--- src/rtl/pipe_pkg.sv ---
// rtl/pipe_pkg.sv - shared types for the pipeline boundary registers
//
// occ_t      : 2-bit entry count (0..2) held by a skid register
// mem_wb_t   : MEM/WB payload; its packed width is the default DATA_W
package pipe_pkg;

    typedef logic [1:0] occ_t;

    typedef struct packed {
        logic [31:0] ram_data;
        logic [31:0] alu_result;
        logic [4:0]  rd;
        logic        reg_write;
        logic [31:0] next_pc;
    } mem_wb_t;

    localparam int MEM_WB_W = $bits(mem_wb_t);

endpackage

--- src/rtl/sat_counter.sv ---
// rtl/sat_counter.sv - saturating up-counter
//
// clk   : clock, rising edge
// reset : synchronous active-high clear
// inc   : add one this cycle (ignored once at all-ones)
// count : current value
module sat_counter #(
    parameter int CNT_W = 16
) (
    input  logic             clk,
    input  logic             reset,
    input  logic             inc,
    output logic [CNT_W-1:0] count
);

    always_ff @(posedge clk) begin
        if (reset) begin
            count <= '0;
        end else if (inc && (count != {CNT_W{1'b1}})) begin
            count <= count + 1'b1;
        end
    end

endmodule

--- src/rtl/pipeline_skid_register.sv ---
// rtl/pipeline_skid_register.sv - two-entry skid register for a pipeline boundary
//
// clk, reset           : clock and synchronous active-high reset
// in_valid/in_ready    : upstream handshake, in_data payload
// out_valid/out_ready  : downstream handshake, out_data payload
// flush                : drop held and incoming payloads
// occupancy            : entries held (0..2)
// stall_cnt            : saturating count of cycles with out_valid && !out_ready
module pipeline_skid_register
    import pipe_pkg::*;
#(
    parameter int DATA_W         = MEM_WB_W,
    parameter bit CLEAR_ON_FLUSH = 1'b1,
    parameter int CNT_W          = 16
) (
    input  logic              clk,
    input  logic              reset,
    input  logic              in_valid,
    output logic              in_ready,
    input  logic [DATA_W-1:0] in_data,
    output logic              out_valid,
    input  logic              out_ready,
    output logic [DATA_W-1:0] out_data,
    input  logic              flush,
    output occ_t              occupancy,
    output logic [CNT_W-1:0]  stall_cnt
);

    logic              main_valid;
    logic [DATA_W-1:0] main_data;
    logic              skid_valid;
    logic [DATA_W-1:0] skid_data;

    logic accept;
    logic rel;
    logic main_valid_n;
    logic skid_valid_n;
    logic load_main_in;
    logic load_main_skid;
    logic load_skid;

    assign accept    = in_valid && in_ready;
    assign rel       = main_valid && out_ready;
    assign out_valid = main_valid;
    assign out_data  = main_data;

    // in_ready is registered as "skid will be empty", so an accept can never
    // coincide with a skid->main move and out_ready never reaches in_ready
    // combinationally.
    always_comb begin
        main_valid_n   = main_valid;
        skid_valid_n   = skid_valid;
        load_main_in   = 1'b0;
        load_main_skid = 1'b0;
        load_skid      = 1'b0;
        if (rel && skid_valid) begin
            load_main_skid = 1'b1;
            skid_valid_n   = 1'b0;
        end else if (rel) begin
            main_valid_n = accept;
            load_main_in = accept;
        end else if (accept) begin
            if (main_valid) begin
                load_skid    = 1'b1;
                skid_valid_n = 1'b1;
            end else begin
                load_main_in = 1'b1;
                main_valid_n = 1'b1;
            end
        end
    end

    always_ff @(posedge clk) begin
        if (reset) begin
            main_valid <= 1'b0;
            skid_valid <= 1'b0;
            main_data  <= '0;
            skid_data  <= '0;
            in_ready   <= 1'b1;
            occupancy  <= '0;
        end else if (flush) begin
            main_valid <= 1'b0;
            skid_valid <= 1'b0;
            if (CLEAR_ON_FLUSH) begin
                main_data <= '0;
                skid_data <= '0;
            end
            in_ready  <= 1'b1;
            occupancy <= '0;
        end else begin
            main_valid <= main_valid_n;
            skid_valid <= skid_valid_n;
            if (load_main_skid) begin
                main_data <= skid_data;
            end else if (load_main_in) begin
                main_data <= in_data;
            end
            if (load_skid) begin
                skid_data <= in_data;
            end
            in_ready  <= !skid_valid_n;
            occupancy <= {1'b0, main_valid_n} + {1'b0, skid_valid_n};
        end
    end

    // Back-pressure is counted even in a flush cycle; only reset clears it.
    sat_counter #(
        .CNT_W(CNT_W)
    ) u_stall_cnt (
        .clk  (clk),
        .reset(reset),
        .inc  (main_valid && !out_ready),
        .count(stall_cnt)
    );

endmodule

--- config.mk ---
export PLATFORM = asap7
export DESIGN_NAME = pipeline_skid_register
export DESIGN_NICKNAME = d
export VERILOG_FILES = /design/src/rtl/pipe_pkg.sv /design/src/rtl/sat_counter.sv /design/src/rtl/pipeline_skid_register.sv
export SDC_FILE = /design/constraint.sdc
export NUM_CORES = 1
export LEC_CHECK = 0
export BUFFER_PORTS_ARGS = -buffer_cell BUFx2_ASAP7_75t_R
export CAP_MARGIN = 15
export CORE_ASPECT_RATIO = 1.1
export CORE_MARGIN = 1.5
export CORE_UTILIZATION = 61
export CORNER = WC
export CTS_CLUSTER_SIZE = 16
export DETAILED_ROUTE_END_ITERATION = 6
export MAX_ROUTING_LAYER = M5
export PLACE_DENSITY = 0.84
export SYNTH_ARGS = -nofsm -noshare
export SYNTH_HDL_FRONTEND = slang
export SYNTH_SLANG_ARGS = --single-unit
--- constraint.sdc ---
# times in ps, capacitances in fF
create_clock -name clk -period 1070 [get_ports clk]
set_input_delay 53.5 -clock clk [delete_from_list [all_inputs] [get_ports clk]]
set_output_delay 53.5 -clock clk [all_outputs]
set_load 5 [all_outputs]
==> flow_metrics.py, run 1 <==
metrics = {
    "run_status": {
        "outcome": "complete, no violations",
    },
    "final_layout": {
        "layout-drive-gt1-share_pct": 46.9,
        "area_growth_pct": 11.3,
        "finalNetCount": 1623,
        "diodes": 0,
        "n_fill_cell": 1138,
        "final_area_um2": 181,
    },
    "worst_setup_path": {
        "slowest_stage": "BUFx5",
        "reg2regPathDepth": 4,
        "worst-setup-path-type": "register to register",
        "critPathMaxFanout": 88,
        "setup.worst_path.start_class": "register",
        "crit_path_end_kind": "register",
        "crit-reg2reg-launch": "out_valid$_SDFF_PP0_",
        "cp_cell_sequence": "OR2x2 > OR3x1 > BUFx5 > OA211x2",
        "max_stage_delay_ps": 153,
        "r2r_slack_ps": 482,
        "required_ps": 1183,
        "critPathArrivalTime_ps": 700,
        "r2r_end": "skid_data[72]$_SDFFE_PP0P_",
        "crit_buf_inv": 1,
        "critPathTopFamily": "simple AND/OR/NAND/NOR gates",
    },
    "cts": {
        "cts_max_path_buffers": 3,
        "cts_sinks": 225,
        "cts_tree": "built",
        "cts_root_buf": "BUFx4",
        "htree_levels": 1,
        "numCtsBuffers": 27,
        "clkLatencyLatePin_ps": 139,
        "path_clk_slew_ps": 22,
    },
    "pwr": {
        "seqPwrFrac_pct": 49.9,
        "switching_share_pct": 23.5,
        "p_switching_w": 0.0000973,
        "internal_power_w": 0.000315,
        "ir_drop_mv": 1.81,
        "p_per_area_nw_per_um2": 2290,
        "power_frac_clock_pct": 36.2,
        "pwr-share-comb_pct": 13.9,
        "leakagePower_nw": 2310,
    },
    "global_route": {
        "use_m2_pct": 21.7,
        "m3_usage_pct": 19.6,
        "grt_max_degree": 102,
        "grt_use_m4_pct": 2.75,
        "grt.busiest_layer": "M2",
        "grt_overflow": 0,
        "grt_pass1_wl_mm": 4.98,
        "grt_pass1_vias": 10562,
        "grt_util_all_layers_pct": 12.6,
    },
    "die": {
        "start_util_pct": 61.6,
        "die_w_um": 18.6,
        "dieArea_um2": 374,
        "num_rows": 63,
        "fp.coreArea_um2": 265,
        "die_height_um": 20.1,
        "ios": 229,
    },
    "route": {
        "via_per_inst": 6.74,
        "firstDrtPassIters": 4,
        "via_count": 11158,
        "routed_wirelength_mm": 3.12,
        "postRouteAntennaNets": 0,
        "wl_per_cell_um": 1.89,
        "drc_errors": 0,
        "drtIter0Drc": 337,
    },
    "placement": {
        "dpl_cell_area_um2": 160,
        "routabilityCongestion": 0.581,
        "dpl.hpwl_mm": 1.87,
        "port_buffers": 228,
    },
    "sta": {
        "final-hold-violation-count": 0,
        "finClkSkew_ps": 9.41,
        "max_freq_ghz": 1.70,
        "min_period_ps": 588,
        "fin_tns_setup_ps": 0,
        "worst_pin_slew_ps": 300,
        "maxSlewViolCount": 0,
        "finalSetupViolCount": 0,
        "relSlewSlack_pct": 6.16,
        "finalCritPeriodShare_pct": 54.9,
        "rsz0062_at_grt": "false",
    },
    "run": {
        "maxCapViolations": 0,
    },
    "synthesis": {
        "ys_seq_area_share_pct": 40.3,
        "yosys_warnings": 1,
        "synth_area_um2": 163,
        "syn_nets": 1446,
        "ys_types": 22,
        "ys_ff_latch": 225,
        "synthCells": 1339,
        "avgSynthCellArea_um2": 0.122,
    },
    "worst_hold_path": {
        "min_path_cells": 5,
        "whs_endpoint": "occupancy[1]$_SDFF_PP0_",
        "hp-class": "input pin to register",
        "worst_hold_startpoint": "flush",
    },
}
[worst max path at each step]
stage | startpoint | endpoint | slack (ps) | depth (start not counted)
after floorplan | out_valid$_SDFF_PP0_ | skid_data[33]$_SDFFE_PP0P_ | 637 | 8
after CTS | out_valid$_SDFF_PP0_ | skid_data[25]$_SDFFE_PP0P_ | 497 | 5
after global placement | out_valid$_SDFF_PP0_ | skid_data[69]$_SDFFE_PP0P_ | 512 | 4
after global routing | out_valid$_SDFF_PP0_ | skid_data[25]$_SDFFE_PP0P_ | 463 | 5
final | out_valid$_SDFF_PP0_ | skid_data[72]$_SDFFE_PP0P_ | 482 | 4
after detailed placement | out_valid$_SDFF_PP0_ | skid_data[69]$_SDFFE_PP0P_ | 502 | 4
[synth_stat cells]
cell type | count | share of area [%]
BUFx6f | 3 | 0.27
BUFx4f | 3 | 0.21
OR5x1 | 1 | 0.072
DFFHQNx1 | 225 | 40
AOI21x1 | 2 | 0.14
NOR2x1 | 108 | 5.8
OR2x2 | 5 | 0.27
AND3x1 | 7 | 0.38
INVx1 | 127 | 3.4
BUFx3 | 94 | 5.0
BUFx2 | 195 | 8.7
AO21x1 | 109 | 5.9
NOR3x1 | 1 | 0.098
BUFx12f | 6 | 0.97
OAI21x1 | 6 | 0.43
XNOR2x1 | 1 | 0.11
OR4x1 | 7 | 0.44
NAND2x1 | 208 | 11
XNOR2x2 | 4 | 0.39
OR3x1 | 12 | 0.64
OA211x2 | 208 | 15
AND2x2 | 7 | 0.38
[power groups by stage]
stage / Combinational (W) / Clock (W) / Sequential, W
floorplan: 0.0000419 / 0 / 0.000213
global placement: 0.0000463 / 0 / 0.000213
detailed placement: 0.0000466 / 0 / 0.000213
CTS: 0.0000570 / 0.000152 / 0.000207
global route: 0.0000601 / 0.000159 / 0.000207
finish: 0.0000575 / 0.000150 / 0.000207
[what timing repair did]
action                    in CTS  in global routing
hold endpoints to repair     211                  0
hold buffers                 211                  0
setup buffers                  0                  0
resized for setup              0                  0
[routing by layer]
layer / share of wire [%] / routed length (um)
M2: 37 / 1170
M3: 48 / 1490
M4: 9.7 / 302
M5: 5.3 / 164
M6: 0 / 0
M7: 0 / 0
[sequential cells by signal, indices dropped and copies added (netlist names)]
| register | flops |
|---|---|
| in_ready | 1 |
| skid_valid | 1 |
| out_valid | 1 |
| out_data | 102 |
| u_stall_cnt.count | 16 |
| occupancy | 2 |
| skid_data | 102 |
[tightest hold or removal path, delay by kind of cell]
family,cells,cell delay (ps)
buffers and inverters,3,70
AND/OR/NAND/NOR,2,44
[through the flow]
step           power [W]  worst slack, ps  util [%]  hold slack, ps  cells
2_1_floorplan   0.000255              637         -            44.8   1339
3_3_place_gp    0.000260              512      60.3            85.3   1402
3_5_place_dp    0.000260              502      60.3            86.6   1402
4_1_cts         0.000416              497      68.5            1.77   1656
5_1_grt         0.000426              463      68.5           0.906   1656
6_report        0.000415              482      68.5            8.31   1656
[cell type report]
class | instances | area (um2) | share of cell area [%]
repair buffers | 449 | 33.2 | 18.3
inverters | 127 | 5.55 | 3.07
clock buffers | 43 | 6.28 | 3.47
well taps | 126 | 3.67 | 2.03
flip-flops and latches | 225 | 65.6 | 36.2
multi-input cells | 686 | 66.9 | 36.9
[cells by family (layout without fill, tap and decap cells)]
| kind of cell | Yosys count | after routing | share of synthesized area, % |
|---|---|---|---|
| buffers and inverters | 428 | 619 | 18.6 |
| and+or+nand+nor | 356 | 356 | 19.2 |
| AOI/OAI and AO/OA | 325 | 325 | 21.3 |
| DFF | 225 | 225 | 40.3 |
| xor gates and xnor gates | 5 | 5 | 0.501 |
[layout by cell type (no fill, tap or decap), drive strengths merged]
cell	n
BUF	492
OAI21	6
NOR2	108
OR2	5
OA211	208
XNOR2	5
OR3	12
AO21	109
AND3	7
OR4	7
AND2	7
OR5	1
DFFHQN	225
AOI21	2
NOR3	1
INV	127
NAND2	208
Note: power is estimated with default switching activity, not from simulation.
==> run 2: changes to the inputs <==
--- a/config.mk
+++ b/config.mk
@@ -9,12 +9,12 @@
 export CAP_MARGIN = 15
 export CORE_ASPECT_RATIO = 1.1
 export CORE_MARGIN = 1.5
-export CORE_UTILIZATION = 61
+export CORE_UTILIZATION = 51
 export CORNER = WC
 export CTS_CLUSTER_SIZE = 16
 export DETAILED_ROUTE_END_ITERATION = 6
 export MAX_ROUTING_LAYER = M5
-export PLACE_DENSITY = 0.84
+export PLACE_DENSITY = 0.75
 export SYNTH_ARGS = -nofsm -noshare
 export SYNTH_HDL_FRONTEND = slang
 export SYNTH_SLANG_ARGS = --single-unit
==> constraint.sdc (replaced) <==
# times in ps, capacitances in fF
create_clock -name clk -period 491 [get_ports clk]
set_input_delay 24.55 -clock clk [delete_from_list [all_inputs] [get_ports clk]]
set_output_delay 24.55 -clock clk [all_outputs]
set_load 5 [all_outputs]
==> flow_metrics.py, run 2 (same netlist as run 1, synthesis figures left out) <==
metrics = {
    "run_status": {
        "outcome": "complete, no violations",
    },
    "die": {
        "ios": 229,
        "die_w_um": 20.0,
        "fp.coreArea_um2": 312,
        "die_height_um": 21.7,
        "num_rows": 68,
        "dieArea_um2": 436,
        "start_util_pct": 52.1,
    },
    "worst_setup_path": {
        "crit_path_end_kind": "register",
        "endpoint": "skid_data[90]$_SDFFE_PP0P_",
        "reg2regPathDepth": 6,
        "crit-reg2reg-launch": "out_valid$_SDFF_PP0_",
        "critPathArrivalTime_ps": 584,
        "worst-setup-path-type": "register to register",
        "r2r_slack_ps": 28,
        "critPathMaxFanout": 27,
        "required_ps": 612,
        "r2r_end": "skid_data[90]$_SDFFE_PP0P_",
        "crit_start": "out_valid$_SDFF_PP0_",
        "setup.worst_path.start_class": "register",
    },
    "final_layout": {
        "final_core_util_pct": 62.3,
        "layout-drive-gt1-share_pct": 52.1,
        "n_fill_cell": 1405,
        "finalNetCount": 1785,
        "diodes": 0,
        "area_growth_pct": 19.4,
        "final_common_cell": "BUFx2",
        "final_area_um2": 195,
        "layout_common_cells": "BUFx2, DFFHQNx1, NAND2x1, OA211x2, INVx1",
    },
    "sta": {
        "fin_tns_setup_ps": 0,
        "min_period_ps": 463,
        "relSlewSlack_pct": 6.21,
        "finalSetupViolCount": 0,
        "final-hold-violation-count": 0,
        "max_freq_ghz": 2.16,
        "finalCritPeriodShare_pct": 94.3,
        "finClkSkew_ps": 10.1,
        "rsz0062_at_grt": "false",
        "worst_pin_slew_ps": 300,
        "maxSlewViolCount": 0,
    },
    "run": {
        "maxCapViolations": 0,
    },
    "cts": {
        "numCtsBuffers": 28,
        "cts_root_buf": "BUFx4",
        "cts_resized": 0,
        "cts_sinks": 225,
        "clkLatencyLatePin_ps": 144,
        "cts_tree": "built",
        "cts_max_path_buffers": 3,
        "path_clk_slew_ps": 23,
        "htree_levels": 1,
    },
    "route": {
        "via_per_inst": 6.51,
        "drc_errors": 0,
        "m2_length_mm": 1.25,
        "via_count": 11941,
        "drtIter0Drc": 310,
        "wl_m3_mm": 1.59,
        "postRouteAntennaNets": 0,
        "dr_wl_m4_um": 299,
        "firstDrtPassIters": 4,
        "wl_per_cell_um": 1.79,
        "routed_wirelength_mm": 3.29,
    },
    "global_route": {
        "grt_max_degree": 117,
        "grt_util_all_layers_pct": 11.3,
        "grt_overflow": 0,
        "grt_pass1_wl_mm": 5.21,
        "grt_pass1_vias": 10887,
    },
    "pwr": {
        "p_per_area_nw_per_um2": 4780,
        "ir_drop_mv": 1.72,
        "leakagePower_nw": 2620,
    },
    "placement": {
        "port_buffers": 228,
        "routabilityCongestion": 0.571,
        "dpl.hpwl_mm": 2.01,
        "dpl_cell_area_um2": 162,
    },
    "worst_hold_path": {
        "worst_hold_startpoint": "in_data[15]",
        "hp-class": "input pin to register",
    },
}
[run 2: cell types whose count changed in the layout (fill, tap and decap cells not counted), sizes merged]
cell / delta
BUF: +166
INV: +2
[run 2: area by class of cell]
type	count	area [um2]	area share [%]
Inverter	127	5.55	2.86
Clock inverter	2	0.146	0.0750
Clock buffer	48	6.85	3.52
Timing Repair Buffer	610	45.5	23.4
Multi-Input combinational cell	686	66.9	34.4
Tap cell	136	3.97	2.04
Sequential cell	225	65.6	33.7
[run 2: worst min path at each step]
stage / to / slack, ps / depth (start not counted)
6_report: out_data[15]$_SDFFE_PP0P_ / 8 / 5
5_1_grt: out_data[24]$_SDFFE_PP0P_ / -0.07 / 5
4_1_cts: skid_data[30]$_SDFFE_PP0P_ / -71 / 2
3_5_place_dp: u_stall_cnt.count[15]$_SDFFE_PP0P_ / 57 / 2
3_3_place_gp: u_stall_cnt.count[4]$_SDFFE_PP0P_ / 57 / 2
2_1_floorplan: u_stall_cnt.count[15]$_SDFFE_PP0P_ / 16 / 1
[run 2: worst max-delay path: stages (launching register included)]
cell	delay, ps
DFFHQNx1	87
OR2x2	52
OR3x1	99
BUFx3	89
NAND2x1	31
OA211x2	43
BUFx2	28
[run 2: power by group]
part           internal (W)  leakage [nW]  switching (W)
registers          0.000442           582     0.00000776
logic             0.0000652          1920      0.0000629
clock network      0.000201           125       0.000149
[run 2: per-layer routing]
layer / share of wire (%) / up-vias / track usage, %
M1: - / 4853 / -
M2: 38 / 6289 / 19.6
M3: 48 / 636 / 17.4
M4: 9.1 / 163 / 2.56
M5: 4.7 / 0 / 2.77
M6: 0 / 0 / -
M7: 0 / - / -
[run 2: timing repair]
action                                 CTS  global route
setup buffers                            0             0
endpoints found under the hold margin  223            61
hold buffers                           298            56
[run 2: per-stage QoR]
stage	instances	hold slack, ps	total power [W]	setup slack [ps]
2_1_floorplan	1339	15.9	0.000553	57.9
3_3_place_gp	1430	57.2	0.000565	72.9
3_5_place_dp	1430	57.4	0.000565	64.9
4_1_cts	1778	-70.9	0.000928	36.0
5_1_grt	1834	-0.0659	0.000956	13.2
6_report	1834	8.09	0.000931	28.2
==> run 3: changes to the inputs <==
--- a/config.mk
+++ b/config.mk
@@ -5,16 +5,17 @@
 export SDC_FILE = /design/constraint.sdc
 export NUM_CORES = 1
 export LEC_CHECK = 0
+export ABC_AREA = 1
 export BUFFER_PORTS_ARGS = -buffer_cell BUFx2_ASAP7_75t_R
 export CAP_MARGIN = 15
 export CORE_ASPECT_RATIO = 1.1
 export CORE_MARGIN = 1.5
-export CORE_UTILIZATION = 51
+export CORE_UTILIZATION = 52
 export CORNER = WC
 export CTS_CLUSTER_SIZE = 16
 export DETAILED_ROUTE_END_ITERATION = 6
 export MAX_ROUTING_LAYER = M5
-export PLACE_DENSITY = 0.75
+export PLACE_DENSITY = 0.76
 export SYNTH_ARGS = -nofsm -noshare
 export SYNTH_HDL_FRONTEND = slang
 export SYNTH_SLANG_ARGS = --single-unit
==> flow_metrics.py, run 3 <==
metrics = {
    "synthesis": {
        "synth.largest_area_cell": "DFFHQNx1",
        "synth_top_area_share_pct": 39.7,
        "synthCells": 1378,
        "ys_ff_latch": 225,
        "synth_area_um2": 165,
        "synthFlopType": "DFFHQNx1",
        "yosys_warnings": 1,
        "ys_seq_area_share_pct": 39.7,
        "syn_nets": 1485,
        "avgSynthCellArea_um2": 0.120,
        "synthArstFlopShare_pct": 0,
        "yosys-top-cells-count": "INVx1, DFFHQNx1, AO21x1, OA21x2, NOR2x1",
        "ys_types": 25,
        "yosysMostFrequentCell": "INVx1",
        "synth.area.top_cells": "DFFHQNx1, OA21x2, AO21x1, NOR2x1, INVx1",
    },
    "global_route": {
        "m3_usage_pct": 21.4,
        "grt.busiest_layer": "M2",
        "grt_max_degree": 104,
        "grt_overflow": 0,
        "grt_pass1_vias": 12932,
        "grt_pass1_wl_mm": 6.08,
        "use_m2_pct": 22.2,
        "grt_use_m4_pct": 2.84,
        "grt_util_all_layers_pct": 13.3,
    },
    "worst_hold_path": {
        "hp-class": "input pin to register",
        "min_path_cells": 6,
    },
    "route": {
        "routed_wirelength_mm": 3.92,
        "postRouteAntennaNets": 0,
        "wl_per_cell_um": 1.84,
        "via_per_inst": 6.34,
        "m2_length_mm": 1.42,
        "firstDrtPassIters": 4,
        "via_count": 13525,
        "drc_errors": 0,
        "wl_m3_mm": 1.97,
        "drtIter0Drc": 217,
        "dr_wl_m4_um": 365,
    },
    "sta": {
        "worst_pin_slew_ps": 301,
        "fin_tns_setup_ps": 0,
        "finalCritPeriodShare_pct": 93.6,
        "finalSetupViolCount": 0,
        "maxSlewViolCount": 0,
        "relSlewSlack_pct": 5.92,
        "rsz0062_at_grt": "false",
        "final-hold-violation-count": 0,
        "min_period_ps": 459,
        "finClkSkew_ps": 10.7,
        "max_freq_ghz": 2.18,
    },
    "final_layout": {
        "area_growth_pct": 30.6,
        "seqCellArea_um2": 65.6,
        "final_core_util_pct": 69.4,
        "final_common_cell": "BUFx2",
        "finalNetCount": 2096,
        "layout_common_cells": "BUFx2, INVx1, DFFHQNx1",
        "multiInputGateArea_um2": 80.4,
        "n_fill_cell": 1457,
        "diodes": 0,
        "layout-drive-gt1-share_pct": 55.3,
    },
    "worst_setup_path": {
        "critPathMaxFanout": 103,
        "reg2regPathDepth": 7,
        "crit_buf_inv": 3,
        "slowest_stage": "DFFHQNx1",
        "worst-setup-path-type": "register to register",
        "max_stage_delay_ps": 96,
        "critPathTopFamily": "buffers and inverters",
        "crit_path_end_kind": "register",
        "crit_cells": 7,
        "setup.worst_path.start_class": "register",
        "required_ps": 608,
        "cp_cell_sequence": "INVx3 > AND3x4 > INVx4 > BUFx6f > AO21x1 > NOR2x1 > NOR2x2",
        "critPathArrivalTime_ps": 576,
    },
    "pwr": {
        "leakagePower_nw": 3160,
        "p_per_area_nw_per_um2": 4230,
        "ir_drop_mv": 1.57,
        "power_w": 0.000913,
    },
    "run_status": {
        "outcome": "complete, no violations",
    },
    "cts": {
        "cts_setup_buffers": 0,
        "cts_max_path_buffers": 3,
        "cts_sinks": 225,
        "hold_buffers": 344,
        "numCtsBuffers": 28,
        "cts_tree": "built",
        "path_clk_slew_ps": 23,
        "clkLatencyLatePin_ps": 143,
        "cts_resized": 0,
        "cts_root_buf": "BUFx4",
        "htree_levels": 1,
    },
    "die": {
        "ios": 229,
        "num_rows": 68,
        "fp.coreArea_um2": 311,
        "die_w_um": 20,
        "dieArea_um2": 434,
        "die_height_um": 21.7,
        "start_util_pct": 53.1,
    },
    "placement": {
        "dpl.hpwl_mm": 2.37,
        "port_buffers": 228,
        "routabilityCongestion": 0.580,
    },
    "run": {
        "maxCapViolations": 0,
    },
}
-- run 3: cell count changes in the layout (fill, tap and decap cells not counted), sizes merged, moves of 5 or more --
cell	previous run	this run
OA21	0	208
OA211	208	0
NAND2	208	20
NOR2	108	239
AND2	7	116
INV	129	235
AO21	109	211
BUF	658	710
AOI21	2	14
OR3	12	3
OR4	7	0
AND3	7	2
OR2	5	0
XNOR2	5	0
-- run 3: final timing paths --
kind | endpoint | start | slack (ps)
max | out_data[29]$_SDFFE_PP0P_ | out_valid$_SDFF_PP0_ | 32
min | out_data[60]$_SDFFE_PP0P_ | out_ready | 22
max reg2reg | out_data[29]$_SDFFE_PP0P_ | out_valid$_SDFF_PP0_ | 32
min reg2reg | u_stall_cnt.count[15]$_SDFFE_PP0P_ | u_stall_cnt.count[15]$_SDFFE_PP0P_ | 91
-- run 3: layout make-up --
| type | instances | area share, % |
|---|---|---|
| multi-input combinational | 828 | 37.2 |
| clock buffer | 39 | 2.63 |
| inverter | 235 | 4.85 |
| sequential | 225 | 30.4 |
| timing repair buffer | 671 | 23.1 |
| tap | 136 | 1.84 |
-- run 3: worst register-to-register path, stage delays in order, from the launching register on --
cell      delay (ps)
DFFHQNx1          96
INVx3             19
AND3x4            45
INVx4             13
BUFx6f            75
AO21x1           140
NOR2x1            24
NOR2x2            20
-- run 3: layer usage --
metal / share of wire, % / vias up
M1: - / 5492
M2: 36 / 7119
M3: 50 / 758
M4: 9.3 / 156
M5: 4.3 / 0
M6: 0 / 0
M7: 0 / -
-- run 3: where the power goes --
group	leakage (nW)	internal, W	switching, W	total [W]
Sequential	583	0.000442	0.00000556	0.000448
Clock	102	0.000167	0.000143	0.000310
Combinational	2480	0.0000718	0.0000807	0.000155
Total	3160	0.000680	0.000230	0.000913
-- run 3: cells by family (layout without fill, tap and decap cells) --
| group | Yosys count | in the layout | synth area share [%] |
|---|---|---|---|
| AO/OA/AOI/OAI | 442 | 442 | 25.6 |
| buffers and inverters | 325 | 945 | 11.7 |
| flip-flops | 225 | 225 | 39.7 |
| AND/OR/NAND/NOR | 386 | 386 | 23.0 |
-- run 3: stage by stage --
| stage | worst slack, ps | instances | instance area, um2 | hold slack [ps] |
|---|---|---|---|---|
| after floorplan | 99.6 | 1378 | 165 | 41.7 |
| final | 31.6 | 2134 | 216 | 21.9 |
| after CTS | 55.7 | 2060 | 211 | -54.2 |
| after global placement | 82.0 | 1677 | 180 | 69.0 |
| after detailed placement | 70.9 | 1677 | 180 | 69.3 |
| after global routing | 16.5 | 2134 | 216 | 11.6 |
